File: config.mk
export PLATFORM = ihp-sg13g2
export DESIGN_NAME = alu_multicycle
export DESIGN_NICKNAME = d
export VERILOG_FILES = /design/src/rtl/alu_multicycle.sv
export SDC_FILE = /design/constraint.sdc
export NUM_CORES = 1
export LEC_CHECK = 0
export ABC_AREA = 1
export BUFFER_PORTS_ARGS = -buffer_cell sg13g2_buf_2
export CORE_MARGIN = 24
export CORE_UTILIZATION = 40
export DETAILED_ROUTE_END_ITERATION = 10
export SYNTH_ARGS = -nofsm -noshare
export SYNTH_HDL_FRONTEND = slang
export SYNTH_SLANG_ARGS = --single-unit
export TNS_END_PERCENT = 10
File: constraint.sdc
create_clock -name clock_i -period 3.6 [get_ports clock_i]
set_clock_uncertainty 0.1 [all_clocks]
set_input_delay 0.54 -clock clock_i [delete_from_list [all_inputs] [get_ports clock_i]]
set_output_delay 0.54 -clock clock_i [all_outputs]
set_load 0.005 [all_outputs]
File: src/rtl/alu_multicycle.sv
// Multi-cycle ALU.
// Single-cycle ops (add/sub/logic/not/compare, immediates) register their outputs on the
// accepting edge. MUL (shift-add) and DIV (restoring) run one iteration per clock for WIDTH
// clocks, with operands latched at acceptance.
//
// Ports:
//   clock_i        single clock, rising edge
//   reset_ni       asynchronous active-low reset
//   start_i        request; accepted only on an edge where busy_o = 0
//   data_a_i/b_i   operands A and B
//   alu_control_i  opcode class: 000 ADDI, 001 SUBI, 010 TYPE_R, 011 ANDI, 100 ORI
//   func_i         TYPE_R function code
//   busy_o         high while an iterative MUL/DIV is running
//   done_o         one-cycle pulse marking valid result/result_hi/flag
//   result_o       sum, difference, logic value, product low half or quotient
//   result_hi_o    product high half or remainder, else 0
//   flag_o         000 none, 001 equal, 010 exception, 011 overflow, 100 underflow, 101 above
module alu_multicycle #(
    parameter int unsigned WIDTH = 32
) (
    input  logic             clock_i,
    input  logic             reset_ni,
    input  logic             start_i,
    input  logic [WIDTH-1:0] data_a_i,
    input  logic [WIDTH-1:0] data_b_i,
    input  logic [2:0]       alu_control_i,
    input  logic [5:0]       func_i,
    output logic             busy_o,
    output logic             done_o,
    output logic [WIDTH-1:0] result_o,
    output logic [WIDTH-1:0] result_hi_o,
    output logic [2:0]       flag_o
);

    localparam int unsigned CW = $clog2(WIDTH + 1);
    localparam logic [CW-1:0] CntInit = CW'(WIDTH);

    localparam logic [2:0] FlagNone  = 3'b000;
    localparam logic [2:0] FlagEqual = 3'b001;
    localparam logic [2:0] FlagExc   = 3'b010;
    localparam logic [2:0] FlagOver  = 3'b011;
    localparam logic [2:0] FlagUnder = 3'b100;
    localparam logic [2:0] FlagAbove = 3'b101;

    typedef enum logic [1:0] {StIdle, StMul, StDiv} state_e;
    typedef enum logic [1:0] {OpSingle, OpMul, OpDiv} op_e;

    state_e           state_q, state_d;
    logic             busy_q, busy_d;
    logic             done_q, done_d;
    logic [WIDTH-1:0] result_q, result_d;
    logic [WIDTH-1:0] result_hi_q, result_hi_d;
    logic [2:0]       flag_q, flag_d;
    logic [CW-1:0]    cnt_q, cnt_d;
    // MUL: acc_hi = partial product, acc_lo = multiplier shifting out, op = multiplicand.
    // DIV: acc_hi = partial remainder, acc_lo = dividend shifting into quotient, op = divisor.
    logic [WIDTH-1:0] acc_hi_q, acc_hi_d;
    logic [WIDTH-1:0] acc_lo_q, acc_lo_d;
    logic [WIDTH-1:0] op_q, op_d;

    // Single-cycle arithmetic with signed overflow detection
    logic [WIDTH-1:0] sum, diff;
    logic             add_ovf, sub_ovf;
    logic [2:0]       add_flag, sub_flag;

    assign sum      = data_a_i + data_b_i;
    assign diff     = data_a_i - data_b_i;
    assign add_ovf  = (data_a_i[WIDTH-1] == data_b_i[WIDTH-1]) &&
                      (sum[WIDTH-1] != data_a_i[WIDTH-1]);
    assign sub_ovf  = (data_a_i[WIDTH-1] != data_b_i[WIDTH-1]) &&
                      (diff[WIDTH-1] != data_a_i[WIDTH-1]);
    assign add_flag = add_ovf ? (data_a_i[WIDTH-1] ? FlagUnder : FlagOver) : FlagNone;
    assign sub_flag = sub_ovf ? (data_a_i[WIDTH-1] ? FlagUnder : FlagOver) : FlagNone;

    // One shift-add multiply step
    logic [WIDTH:0]   mul_sum;
    logic [WIDTH-1:0] mul_hi_nx, mul_lo_nx;

    assign mul_sum   = {1'b0, acc_hi_q} + (acc_lo_q[0] ? {1'b0, op_q} : '0);
    assign mul_hi_nx = mul_sum[WIDTH:1];
    assign mul_lo_nx = {mul_sum[0], acc_lo_q[WIDTH-1:1]};

    // One restoring divide step
    logic [WIDTH:0]   div_shift, div_diff;
    logic             div_ge;
    logic [WIDTH-1:0] div_hi_nx, div_lo_nx;

    assign div_shift = {acc_hi_q, acc_lo_q[WIDTH-1]};
    assign div_diff  = div_shift - {1'b0, op_q};
    assign div_ge    = div_shift >= {1'b0, op_q};
    assign div_hi_nx = div_ge ? div_diff[WIDTH-1:0] : div_shift[WIDTH-1:0];
    assign div_lo_nx = {acc_lo_q[WIDTH-2:0], div_ge};

    // Opcode decode for the request currently on the inputs
    op_e              dec_op;
    logic [WIDTH-1:0] dec_res, dec_hi;
    logic [2:0]       dec_flag;

    always_comb begin
        dec_op   = OpSingle;
        dec_res  = '0;
        dec_hi   = '0;
        dec_flag = FlagNone;
        case (alu_control_i)
            3'b000: begin
                dec_res  = sum;
                dec_flag = add_flag;
            end
            3'b001: begin
                dec_res  = diff;
                dec_flag = sub_flag;
            end
            3'b010: begin
                case (func_i)
                    6'b100000: begin
                        dec_res  = sum;
                        dec_flag = add_flag;
                    end
                    6'b100010: begin
                        dec_res  = diff;
                        dec_flag = sub_flag;
                    end
                    6'b000010: dec_op = OpMul;
                    6'b000001: begin
                        // Divide by zero finishes at once and hands back the dividend
                        if (data_b_i == '0) begin
                            dec_hi   = data_a_i;
                            dec_flag = FlagExc;
                        end else begin
                            dec_op = OpDiv;
                        end
                    end
                    6'b100100: dec_res = data_a_i & data_b_i;
                    6'b100101: dec_res = data_a_i | data_b_i;
                    6'b100111: dec_res = ~data_b_i;
                    6'b101010: begin
                        if (data_a_i == data_b_i) begin
                            dec_flag = FlagEqual;
                        end else if (data_a_i > data_b_i) begin
                            dec_flag = FlagAbove;
                        end
                    end
                    default: dec_flag = FlagExc;
                endcase
            end
            3'b011:  dec_res = data_a_i & data_b_i;
            3'b100:  dec_res = data_a_i | data_b_i;
            default: dec_flag = FlagExc;
        endcase
    end

    // Next-state logic
    always_comb begin
        state_d     = state_q;
        busy_d      = busy_q;
        done_d      = 1'b0;
        result_d    = result_q;
        result_hi_d = result_hi_q;
        flag_d      = flag_q;
        cnt_d       = cnt_q;
        acc_hi_d    = acc_hi_q;
        acc_lo_d    = acc_lo_q;
        op_d        = op_q;
        case (state_q)
            StIdle: begin
                if (start_i) begin
                    case (dec_op)
                        OpMul: begin
                            state_d  = StMul;
                            busy_d   = 1'b1;
                            cnt_d    = CntInit;
                            acc_hi_d = '0;
                            acc_lo_d = data_b_i;
                            op_d     = data_a_i;
                        end
                        OpDiv: begin
                            state_d  = StDiv;
                            busy_d   = 1'b1;
                            cnt_d    = CntInit;
                            acc_hi_d = '0;
                            acc_lo_d = data_a_i;
                            op_d     = data_b_i;
                        end
                        default: begin
                            done_d      = 1'b1;
                            result_d    = dec_res;
                            result_hi_d = dec_hi;
                            flag_d      = dec_flag;
                        end
                    endcase
                end
            end
            StMul: begin
                acc_hi_d = mul_hi_nx;
                acc_lo_d = mul_lo_nx;
                cnt_d    = cnt_q - CW'(1);
                if (cnt_q == CW'(1)) begin
                    state_d     = StIdle;
                    busy_d      = 1'b0;
                    done_d      = 1'b1;
                    result_d    = mul_lo_nx;
                    result_hi_d = mul_hi_nx;
                    flag_d      = (mul_hi_nx != '0) ? FlagOver : FlagNone;
                end
            end
            StDiv: begin
                acc_hi_d = div_hi_nx;
                acc_lo_d = div_lo_nx;
                cnt_d    = cnt_q - CW'(1);
                if (cnt_q == CW'(1)) begin
                    state_d     = StIdle;
                    busy_d      = 1'b0;
                    done_d      = 1'b1;
                    result_d    = div_lo_nx;
                    result_hi_d = div_hi_nx;
                    flag_d      = FlagNone;
                end
            end
            default: begin
                state_d = StIdle;
                busy_d  = 1'b0;
                cnt_d   = '0;
            end
        endcase
    end

    always_ff @(posedge clock_i or negedge reset_ni) begin
        if (!reset_ni) begin
            state_q     <= StIdle;
            busy_q      <= 1'b0;
            done_q      <= 1'b0;
            result_q    <= '0;
            result_hi_q <= '0;
            flag_q      <= FlagNone;
            cnt_q       <= '0;
            acc_hi_q    <= '0;
            acc_lo_q    <= '0;
            op_q        <= '0;
        end else begin
            state_q     <= state_d;
            busy_q      <= busy_d;
            done_q      <= done_d;
            result_q    <= result_d;
            result_hi_q <= result_hi_d;
            flag_q      <= flag_d;
            cnt_q       <= cnt_d;
            acc_hi_q    <= acc_hi_d;
            acc_lo_q    <= acc_lo_d;
            op_q        <= op_d;
        end
    end

    assign busy_o      = busy_q;
    assign done_o      = done_q;
    assign result_o    = result_q;
    assign result_hi_o = result_hi_q;
    assign flag_o      = flag_q;

endmodule

# Word-level counts from Yosys, hierarchy flattened
# Cells that the tools add are included.
# totals
reg_bits	173
latch_bits	0
ram_bits	0
romBits	0
out_inout_bits	69
n_memories	0
# op_classes
addsub	5
multipliers	0
n_div	0
magnitude_cmp	2
n_eq_ne	29
shift	0
n_mux	56
n_bitwise	3
n_reduce_logical	19
# op_table
operator	count
two-way mux 32 bit	16
case mux 32 bit (3 select lines)	4
case mux 32 bit (5 select lines)	2
case mux 32 bit (2 select lines)	2
subtractor 32 bit	2
equality test 6 bit, second input constant	6
adder 32 x 32 -> 33 bit	1
greater-or-equal comparator 33 x 32 -> 1 bit	1
adder 32 bit	1
bitwise AND 32 bit	1
equality test 32 bit	1
greater-than comparator 32 bit	1
zero test 32 bit	1
NOT 32 bit	1
OR 32 bit	1
nonzero test 32 bit	1
two-way mux 3 bit	9
case mux 3 bit (5 select lines)	1
AND reduction 3 bit	5
equality test 6 x 1 -> 1 bit, second input constant	2
two-way mux 2 bit	6
two-way mux 6 bit	2
case mux 2 bit (2 select lines)	3
case mux 3 bit (4 select lines)	1
25 further kinds	43

# Logic depth before layout (Yosys ltp)
# Gate-level depths: netlist of the first run.
# depth
word_depth	9
depth_mapped	45
ltp_nobuf	42

# Worst setup path after synthesis of the first run
# No wires, ideal clock.
# synth_path
kind	input-to-reg
startpoint	input data_a_i[1]
endpoint	register flag_q[1], in the netlist flag_o[1]
setup_time_ps	117
arrival_time_ps	2953
setup_slack_ps	429
path_stages	39
path_cell_list	buf_8 xor2_1 nand2_2 nand2_2 nand2_2 nand3_1 nand3_1 nand3_1 nand3b_1 nand3_1 nand3_1 nand2b_1 nand3_1 nand2b_2 nand2_2 nand2_2 nand2_2 o21ai_1 (+3 left out) nand2_2 nand2_2 nand2_2 nand2_1 nand2_2 nand2_2 nand2_2 nand2_1 nand2_2 inv_2 o21ai_1 buf_4 nand2_1 nand3_1 nand2_1 nand2_2 nor2_2 nor2b_2
# synth_via
elab_chain_cells	9
# synth_rtl
element	line_no	rtl
from (decl)	24	input logic [WIDTH-1:0] data_a_i,
adder 32 bit / subtractor 32 bit (equally long branches)	66, 67	
!= test 1 bit (on tied branches)	69, 71	
logical AND 1 bit (on tied branches)	68, 70	
two-way mux 3 bit (on tied branches)	72, 73	
case mux 3 bit (5 select lines)	114	case (func_i)
case mux 3 bit (4 select lines) *	104	case (alu_control_i)
two-way mux 3 bit *	167	case (dec_op)
two-way mux 3 bit *	166	if (start_i) begin
case mux 3 bit (3 select lines) *	164	case (state_q)
to (signal assigned)	234	flag_q <= FlagNone;
to (signal assigned)	245	flag_q <= flag_d;
to (decl)	53	logic [2:0] flag_q, flag_d;
# Mark *: on every way between the ends. The rest lies on a longest branch, timed or not. The select of a mux whose other input is x is not followed.
# A chain may end at the register's enable or synchronous reset.

# Worst setup path in the final report of the first run
# layout_path
startpoint	register acc_lo_q[0]
endpoint	register flag_q[1], in the netlist flag_o[1]
# layout_via
elab_chain_cells	6
# layout_rtl
element	line_no	rtl
from (decl)	58	logic [WIDTH-1:0] acc_lo_q, acc_lo_d;
from (signal assigned)	248	acc_lo_q <= acc_lo_d;
two-way mux 32 bit	79	assign mul_sum = {1'b0, acc_hi_q} + (acc_lo_q[0] ? {1'b0, op_q} : '0);
adder 32 x 32 -> 33 bit	79	
nonzero test 32 bit	203	flag_d = (mul_hi_nx != '0) ? FlagOver : FlagNone;
two-way mux 2 bit	203	
two-way mux 3 bit	197	if (cnt_q == CW'(1)) begin
case mux 3 bit (3 select lines)	164	
# Every way passes these cells. The select of a mux whose other input is x is not followed.

==> out/metrics.cfg, run 1 <==
[run_status]
status = complete, but fails checks
violations = max-fanout violations

[synth]
avgSynthCellArea_um2 = 11.8
yosys.area.top_type = dfrbpq_1
syn_inst = 2505
ys_ff_latch = 173
synth-main-ff-cell = dfrbpq_1
synth_cell_type_count = 37
syn_area_um2 = 29500
synth_top_area_frac = 0.287
yosysSeqAreaShare = 0.287
mappedNetlistNets = 2581
synthTopCellsByArea = dfrbpq_1 29%, nand2_1 11%, nor2_1 7.8%, o21ai_1 7.7%, a21oi_1 7.5%
yosys_warnings = 1

[timing]
worstMarginPinSlew_ns = 0.477
final-hold-violation-count = 0
finalCritPeriodShare = 0.951
slew_viol_final = 0
finalSetupViolations = 0
drv_fanout = 1
max_slew_margin = 0.810
fmaxAchievable_mhz = 292
fin_crit_ns = 3.42

[drt]
dr.pass1.iters = 5
initialDrtViolationCount = 1168
wl_per_cell_um = 27.8
via_count = 17700
detail-route-antenna-nets = 0
routed_wl_um = 76700
drcViolationCount = 0
drt-vias-per-instance = 6.40

[global_route]
grt_pass1_vias = 16800
grt_pass1_wl_um = 116000
grt_overflow = 0
antenna_found_initial = 0
grtUsageTotal = 0.0961
grt_max_degree = 17

[clock_tree]
cts_hold_buf = 0
clk_latency_ns = 0.39
cts_sinks = 173
cts-root-buf = buf_8
clockBufferDepth = 3
numCtsBuffers = 49
clkSlewWorstSetupHoldPaths_ns = 0.03
htreeDepth = 5
cts_tree = done

[die]
ios = 145
die_y_um = 320
row_count = 71
die_x_um = 320
core_um2 = 72900
die_area_um2 = 102000
taps = 0
start_util = 0.405

[critical_path]
cp_slowest_cell = dfrbpq_2
critical_path.startpoint_type = flop
worstPathRequired_ns = 3.77
worstPathArrival_ns = 3.59
critPathKind = flop to flop
slowest_delay_ns = 0.20
cp_common_cell = nand2_2
endpoint_kind = flop
cp_max_fo = 4

[placement]
hpwl_um = 63300
dpl_cell_area_um2 = 30000
io_buffers = 144
place_congestion = 0.524

[layout]
fin_area_um2 = 31800
final_cell_mix = 426 x nand2_1, 311 x nor2_1, 251 x o21ai_1
final_nets = 2827
final_common_cell = nand2_1
post-route-util = 0.436
areaGrowthSynthToFinish_pct = 7.60
diodes = 0
drive_gt1_frac = 0.153

[worst_hold_path]
hold_path.class = flop to flop

[pwr]
power.density_cell_area_nw_per_um2 = 398
p_leak_nw = 2710
ir_drop_mv = 10.4

[job]
drv_cap = 0

[cell type report]
class	count	area, µm²
clock inverters	13	70.8
repair buffers	353	2970
multi-input cells	1896	17100
inverters	278	1690
fillers	4662	41100
flip-flops and latches	173	8480
clock buffers	49	1500
[registers in the layout, summed over array words and instances (netlist names)]
register,flops
done_o,1
cnt_q,6
op_q,32
busy_o,1
result_o,32
acc_lo_q,32
flag_o,3
state_q,2
result_hi_o,32
acc_hi_q,32
[per-layer routing]
metal | GRT usage | wire, µm | vias up
Metal1 | - | - | 8856
Metal2 | 0.236 | 37900 | 8096
Metal3 | 0.153 | 33900 | 711
Metal4 | 0.00336 | 4850 | 5
Metal5 | 0 | 53 | -
[Yosys cell counts, types with 24 or more instances]
cell / number
a21o_1: 64
a21oi_1: 245
a22oi_1: 52
buf_1: 83
buf_8: 50
dfrbpq_1: 173
inv_1: 210
inv_2: 61
nand2_1: 440
nand2_2: 76
nand2b_1: 55
nand3_1: 137
nand4_1: 24
nor2_1: 317
nor2b_1: 42
nor3_1: 41
o21ai_1: 251
xnor2_1: 35
xor2_1: 24
[what timing repair did]
item,CTS,global route
setup buffers,0,15
endpoints found under the setup margin,0,62
gates resized for setup,0,33
[final timing paths]
path | startpoint | endpoint | slack [ns] | cells past startpoint
worst min register to register | result_o[12]$_DFFE_PN0P_ | result_o[12]$_DFFE_PN0P_ | 0.20 | 2
max in group asynchronous | reset_ni | result_o[12]$_DFFE_PN0P_ | 2.26 | 4
min in group asynchronous | reset_ni | op_q[27]$_DFFE_PN0P_ | 0.45 | 2
worst min-delay path | result_o[12]$_DFFE_PN0P_ | result_o[12]$_DFFE_PN0P_ | 0.20 | 2
worst max register to register | acc_lo_q[0]$_DFFE_PN0P_ | flag_o[1]$_DFFE_PN0P_ | 0.18 | 35
worst max-delay path | acc_lo_q[0]$_DFFE_PN0P_ | flag_o[1]$_DFFE_PN0P_ | 0.18 | 35
[where the power goes]
part | internal [mW] | switching [mW]
Clock | 1.33 | 0.687
Combinational | 2.45 | 3.81
Sequential | 3.92 | 0.440
Total | 7.70 | 4.93
[stage by stage]
stage	instances	setup TNS, ns	hold WS [ns]	setup slack, ns	power [mW]
5_1_grt	2762	-0.0841	0.201	-0.0292	13.5
4_1_cts	2747	0	0.198	0.00833	12.5
3_5_place_dp	2685	-0.0358	0.182	-0.0302	10.4
6_report	2762	0	0.195	0.178	12.6
3_3_place_gp	2685	0	0.181	0.0306	10.3
2_1_floorplan	2505	0	0.174	0.429	9.01
[worst max-delay path: cells and delay by family (launching register included)]
family	cells	cell delay (ns)
AND/OR/NAND/NOR	30	2.40
buffers and inverters	1	0.11
flip-flops	1	0.20
AO/OA/AOI/OAI	3	0.35
XOR/XNOR	1	0.15
[kinds of logic after synthesis]
family          Yosys count  synth area share
compound gates          637             0.211
xor+xnor                 59            0.0290
buf+inv                 436             0.138
flops                   173             0.287
simple gates           1200             0.335
(Power assumes the default switching activity.)
==> run 2, diff against run 1 <==
Clock period 3.6 ns to 3.2 ns, I/O delays scaled along.
==> run 2 against run 1 <==
Net effect:
- the run ends with max-fanout violations, negative setup slack unresolved
- cell count grew 9.1%
- worst setup slack got worse by 0.39 ns
- non-clock buffer count increased by 251
- design area rose by 7.2%
- total power is 22% higher
- critical path type unchanged
- largest power group unchanged
==> out/metrics.cfg, run 2 (same netlist as run 1, synthesis figures left out) <==
[run_status]
status = complete, but fails checks
violations = max-fanout violations, negative setup slack

[drt]
detail-route-antenna-nets = 0  ; unchanged
wl_per_cell_um = 26.2  ; -5.6%
routed_wl_um = 79000  ; +3.0%
dr.pass1.iters = 5  ; unchanged
drt-vias-per-instance = 6.17  ; -3.5%
drcViolationCount = 0  ; unchanged
via_count = 18600  ; +5.2%
initialDrtViolationCount = 1168  ; unchanged

[clock_tree]
cts_hold_buf = 0  ; unchanged
clkSlewWorstSetupHoldPaths_ns = 0.03  ; about the same
htreeDepth = 5  ; unchanged
cts_tree = done
numCtsBuffers = 49  ; unchanged
cts_sinks = 173  ; unchanged
cts-root-buf = buf_8
clockBufferDepth = 3  ; unchanged
clk_latency_ns = 0.39  ; about the same

[layout]
final_nets = 3078  ; +8.9%
final_cell_mix = 419 x buf_1, 400 x nand2_1, 300 x nor2_1
fin_area_um2 = 34100  ; +7.2%
final_common_cell = buf_1
areaGrowthSynthToFinish_pct = 15.3
n_fill_cell = 4630  ; -0.69%
drive_gt1_frac = 0.168  ; +0.0152
diodes = 0  ; unchanged

[timing]
drv_fanout = 1  ; unchanged
fmaxAchievable_mhz = 293  ; +0.41%
finalSetupViolations = 7  ; +7
slew_viol_final = 0  ; unchanged
max_slew_margin = 0.834  ; +0.0241
final-hold-violation-count = 0  ; unchanged
worst_slack_ns = -0.208  ; -0.386 ns
fin_crit_ns = 3.41  ; -0.0140 ns
rsz0062_at_grt = yes
finalCritPeriodShare = 1.07  ; +0.114
worstMarginPinSlew_ns = 0.417  ; -0.0604 ns

[placement]
dpl_cell_area_um2 = 31600  ; +5.5%
place_congestion = 0.531  ; +1.3%
hpwl_um = 65600  ; +3.6%
post-place-ws_ns = -0.191  ; -0.160 ns
io_buffers = 144  ; unchanged

[die]
ios = 145  ; unchanged
row_count = 71  ; unchanged
core_um2 = 72900  ; unchanged
die_x_um = 320  ; unchanged
die_y_um = 320  ; unchanged
start_util = 0.405  ; unchanged
die_area_um2 = 102000  ; unchanged
taps = 0  ; unchanged

[critical_path]
cp_max_fo = 8  ; +4
slowest_delay_ns = 0.23  ; +0.03 ns
critical_path.startpoint_type = flop
worstPathRequired_ns = 3.36  ; -0.41 ns
endpoint_kind = flop
cp_slowest_cell = nor3_1
critPathKind = flop to flop
worstPathArrival_ns = 3.57  ; -0.02 ns

[pwr]
p_leak_nw = 2580  ; -4.8%
ir_drop_mv = 22.3  ; +110%
power.density_cell_area_nw_per_um2 = 452  ; +14%

[job]
drv_cap = 0  ; unchanged

[global_route]
grtUsageTotal = 0.0988  ; +0.00273
grt_overflow = 0  ; unchanged
grt_pass1_vias = 17800  ; +5.8%
grt_max_degree = 17  ; unchanged
antenna_found_initial = 0  ; unchanged
grt_pass1_wl_um = 120000  ; +3.5%

[worst_hold_path]
hold_path.class = flop to flop

run 2: cell type report:
type,instances,area (µm²),area share
inverters,278,1710,0.0503
repair buffers,604,4980,0.146
clock buffers,49,1500,0.0442
clock inverters,13,70.8,0.00208
flip-flops and latches,173,8480,0.249
multi-input cells,1896,17300,0.508
run 2: power breakdown:
part           total [mW]  switching [mW]  internal (mW)
registers            4.91           0.493           4.42
clock network        2.25           0.747           1.50
logic                8.25            4.76           3.49
run 2: critical path: cells and delay by family, from the launching register on:
kind,cells,cell delay [ns]
buffers and inverters,11,0.83
AND/OR/NAND/NOR,25,1.93
flip-flops,1,0.20
AO/OA/AOI/OAI,2,0.23
run 2: layer usage:
metal	up-vias	wire, µm	track usage
Metal1	9360	-	-
Metal2	8439	38800	0.241
Metal3	794	34800	0.158
Metal4	2	5390	0.00447
Metal5	-	28	0
run 2: worst paths after layout:
path,start,endpoint,slack [ns],depth (start not counted)
max,acc_lo_q[0]$_DFFE_PN0P_,flag_o[1]$_DFFE_PN0P_,-0.21,38
min,busy_o$_DFFE_PN0P_,busy_o$_DFFE_PN0P_,0.19,2
max reg2reg,acc_lo_q[0]$_DFFE_PN0P_,flag_o[1]$_DFFE_PN0P_,-0.21,38
min reg2reg,busy_o$_DFFE_PN0P_,busy_o$_DFFE_PN0P_,0.19,2
max in group asynchronous,reset_ni,result_o[13]$_DFFE_PN0P_,1.86,5
min in group asynchronous,reset_ni,result_hi_o[28]$_DFFE_PN0P_,0.24,1
run 2: timing repair:
| action | CTS | global route |
|---|---|---|
| setup buffers | 32 | 22 |
| setup endpoints to repair | 27 | 75 |
| pin swaps | 7 | 18 |
| resized for setup | 16 | 91 |
run 2: per-stage QoR:
stage / cells / TNS, ns / utilization / total power [mW] / hold WS (ns)
2_1_floorplan: 2505 / 0 / - / 10.1 / 0.174
3_3_place_gp: 2897 / -0.562 / 0.434 / 12.2 / 0.180
3_5_place_dp: 2897 / -2.14 / 0.434 / 12.4 / 0.184
4_1_cts: 2991 / -0.796 / 0.459 / 14.8 / 0.167
5_1_grt: 3013 / -13.01 / 0.467 / 16.5 / 0.205
6_report: 3013 / -0.657 / 0.467 / 15.4 / 0.190
==> run 3, diff against run 2 <==
Settings changed: ABC_AREA 1 to 0.
Clock period 3.2 ns to 3.27 ns, I/O delays scaled along.
==> run 3 against run 2 <==
Net effect:
- the run ends with max-fanout violations unresolved
- largest power group unchanged
- clock power increased by 36%
- synthesized cell count increased by 5.8%
- critical path depth decreased by 20
- count of clock-buffer cells in the layout unchanged
- largest cell class unchanged
- flip-flop and latch count unchanged
- fmax increased by 8.0%
- wire length increased by 16%
- design area increased by 3.6%
==> out/metrics.cfg, run 3 <==
[run_status]
status = complete, but fails checks
violations = max-fanout violations

[die]
die_y_um = 331  ; +3.4%
ios = 145  ; unchanged
die_area_um2 = 109000  ; +7.0%
taps = 0  ; unchanged
row_count = 74  ; +4.2%
start_util = 0.404  ; -0.000672
core_um2 = 79100  ; +8.5%
die_x_um = 331  ; +3.4%

[pwr]
ir_drop_mv = 8.98  ; -60%
power.density_cell_area_nw_per_um2 = 360  ; -20%
total_power_mw = 12.7  ; -18%
p_leak_nw = 2900  ; +12%

[critical_path]
endpoint_kind = flop
cp-startpoint = acc_hi_q[2]$_DFFE_PN0P_
critical_path.startpoint_type = flop
worstPathArrival_ns = 3.21  ; -0.36 ns
reg2reg_depth = 18  ; -53%
critPathKind = flop to flop
worstPathRequired_ns = 3.32  ; -0.04 ns
cp_max_fo = 7  ; -1
regToRegStartpoint = acc_hi_q[2]$_DFFE_PN0P_

[timing]
final-hold-violation-count = 0  ; unchanged
rsz0062_at_grt = yes
worst_slack_ns = 0.113  ; +0.322 ns
finalSetupViolations = 0  ; -7
slew_viol_final = 0  ; unchanged
fmaxAchievable_mhz = 317  ; +8.0%
drv_fanout = 1  ; unchanged
fin_crit_ns = 3.16  ; -0.252 ns
max_slew_margin = 0.791  ; -0.0432
finalCritPeriodShare = 0.965  ; -0.0997
finalSetupTns_ns = 0  ; +0.657 ns
worstMarginPinSlew_ns = 0.525  ; +0.108 ns

[drt]
dr.pass1.iters = 5  ; unchanged
routed_wl_um = 92000  ; +16%
detail-route-antenna-nets = 0  ; unchanged
initialDrtViolationCount = 1576  ; +35%
via_count = 20000  ; +7.5%
wl_per_cell_um = 32.2  ; +23%
drcViolationCount = 0  ; unchanged
drt-vias-per-instance = 6.99  ; +13%

[layout]
drive_gt1_frac = 0.0867  ; -0.0813
final_common_cell = buf_1
post-route-util = 0.446  ; -0.0210
final_cell_mix = 312 x buf_1, 304 x a21oi_1, 298 x o21ai_1
fin_area_um2 = 35300  ; +3.6%
final_nets = 2926  ; -4.9%
areaGrowthSynthToFinish_pct = 10.3
diodes = 0  ; unchanged

[synth]
synth_top_area_frac = 0.265  ; -0.0219
synth-compound-area-share = 0.274  ; +0.0625
yosysMostFrequentCell = a21oi_1
ys_ff_latch = 173  ; unchanged
mappedNetlistNets = 2727  ; +5.7%
avgSynthCellArea_um2 = 12.1  ; +2.3%
yosys_warnings = 1  ; unchanged
synth_comb_area_leader = compound AO/OA/AOI/OAI gates
synth-simple-area-share = 0.245  ; -0.0891
synth_common_cells = 307 x a21oi_1, 298 x o21ai_1, 293 x nand2_1
synthTopCellsByArea = dfrbpq_1 27%, a21oi_1 8.7%, o21ai_1 8.5%, nand2_1 6.6%, xnor2_1 5.6%
syn_inst = 2651  ; +5.8%
yosys.area.top_type = dfrbpq_1
synth-main-ff-cell = dfrbpq_1
muxShareOfSynthArea = 0.0251  ; +0.0251
syn_area_um2 = 32000  ; +8.3%
synth_xor_area_frac = 0.0758  ; +0.0468
yosysSeqAreaShare = 0.265  ; -0.0219
synth_cell_type_count = 36  ; -2.7%

[clock_tree]
cts-root-buf = buf_16
clk_latency_ns = 0.30  ; -0.09 ns
htreeDepth = 5  ; unchanged
cts_tree = done
cts_hold_buf = 0  ; unchanged
clockBufferDepth = 3  ; unchanged
clkSlewWorstSetupHoldPaths_ns = 0.02  ; about the same
cts_sinks = 173  ; unchanged
numCtsBuffers = 49  ; unchanged

[placement]
io_buffers = 144  ; unchanged
place_congestion = 0.555  ; +4.6%
hpwl_um = 75600  ; +15%
dpl_cell_area_um2 = 32800  ; +3.6%
post-place-ws_ns = -0.00523  ; +0.185 ns

[global_route]
grt_max_degree = 17  ; unchanged
grt_overflow = 0  ; unchanged
grt_pass1_wl_um = 136000  ; +14%
antenna_found_initial = 0  ; unchanged
grt_pass1_vias = 19000  ; +6.9%
grtUsageTotal = 0.108  ; +0.00875

[worst_hold_path]
hold_path.class = flop to flop
min_path_cells = 2  ; unchanged
min-delay-start = busy_o$_DFFE_PN0P_

[job]
drv_cap = 0  ; unchanged

[run 3: cell count changes after synthesis, moves of 58 or more]
cell and delta:
buf_1 +153, inv_2 -58, inv_1 -77, a221oi_1 +68, xnor2_1 +89, buf_2 +70
a21oi_1 +62, nor2_1 -74, nand2_1 -147, nand3_1 -71, nand2_2 -76
[run 3: kinds of logic after synthesis]
group,after synthesis
AND/OR/NAND/NOR,935
flip-flops,173
AO/OA/AOI/OAI,860
buffers and inverters,475
multiplexers,41
XOR/XNOR,167
[run 3: final cells by class]
type / instances / area, µm²
flip-flops and latches: 173 / 8480
fillers: 4992 / 43800
clock buffers: 49 / 2220
repair buffers: 487 / 3920
clock inverters: 13 / 70.8
inverters: 136 / 746
multi-input cells: 2003 / 19800
[run 3: final timing paths]
check | slack, ns | end
min in group asynchronous | 0.32 | acc_hi_q[24]$_DFFE_PN0P_
setup reg to reg | 0.11 | flag_o[0]$_DFFE_PN0P_
setup / recovery | 0.11 | flag_o[0]$_DFFE_PN0P_
hold / removal | 0.19 | busy_o$_DFFE_PN0P_
hold reg to reg | 0.19 | busy_o$_DFFE_PN0P_
max in group asynchronous | 1.79 | result_o[8]$_DFFE_PN0P_
[run 3: metrics by stage]
step / hold WS (ns) / cells
2_1_floorplan: 0.170 / 2651
3_3_place_gp: 0.180 / 2776
3_5_place_dp: 0.185 / 2776
4_1_cts: 0.192 / 2840
5_1_grt: 0.205 / 2861
6_report: 0.188 / 2861
[run 3: power breakdown]
group          switching, mW  internal (mW)
clock                  0.870           2.18
combinational           3.15           2.00
sequential             0.494           4.00
total                   4.51           8.18
[run 3: timing repair]
item | in CTS | in global routing
pin swaps | 0 | 22
endpoints found under the setup margin | 1 | 39
resized for setup | 0 | 7
setup buffers | 2 | 21
[run 3: layer usage]
metal	routed length, µm	GRT usage	part of all wire
Metal2	43700	0.256	0.48
Metal3	42300	0.178	0.46
Metal4	5870	0.00443	0.064
Metal5	156	0	0.0017
[run 3: critical path: stages (launching register included)]
cell and delay, ns:
dfrbpq_1 0.23, and2_1 0.13, or2_1 0.12, o21ai_1 0.12, buf_1 0.13, and4_1 0.18, o21ai_1 0.11, nand4_1 0.06
and4_1 0.19, o21ai_1 0.15, a221oi_1 0.41, a21oi_2 0.09, nor3_2 0.18, xnor2_1 0.13, or2_1 0.12, nor4_1 0.11
a21oi_1 0.14, nor4_2 0.23, a22oi_1 0.10
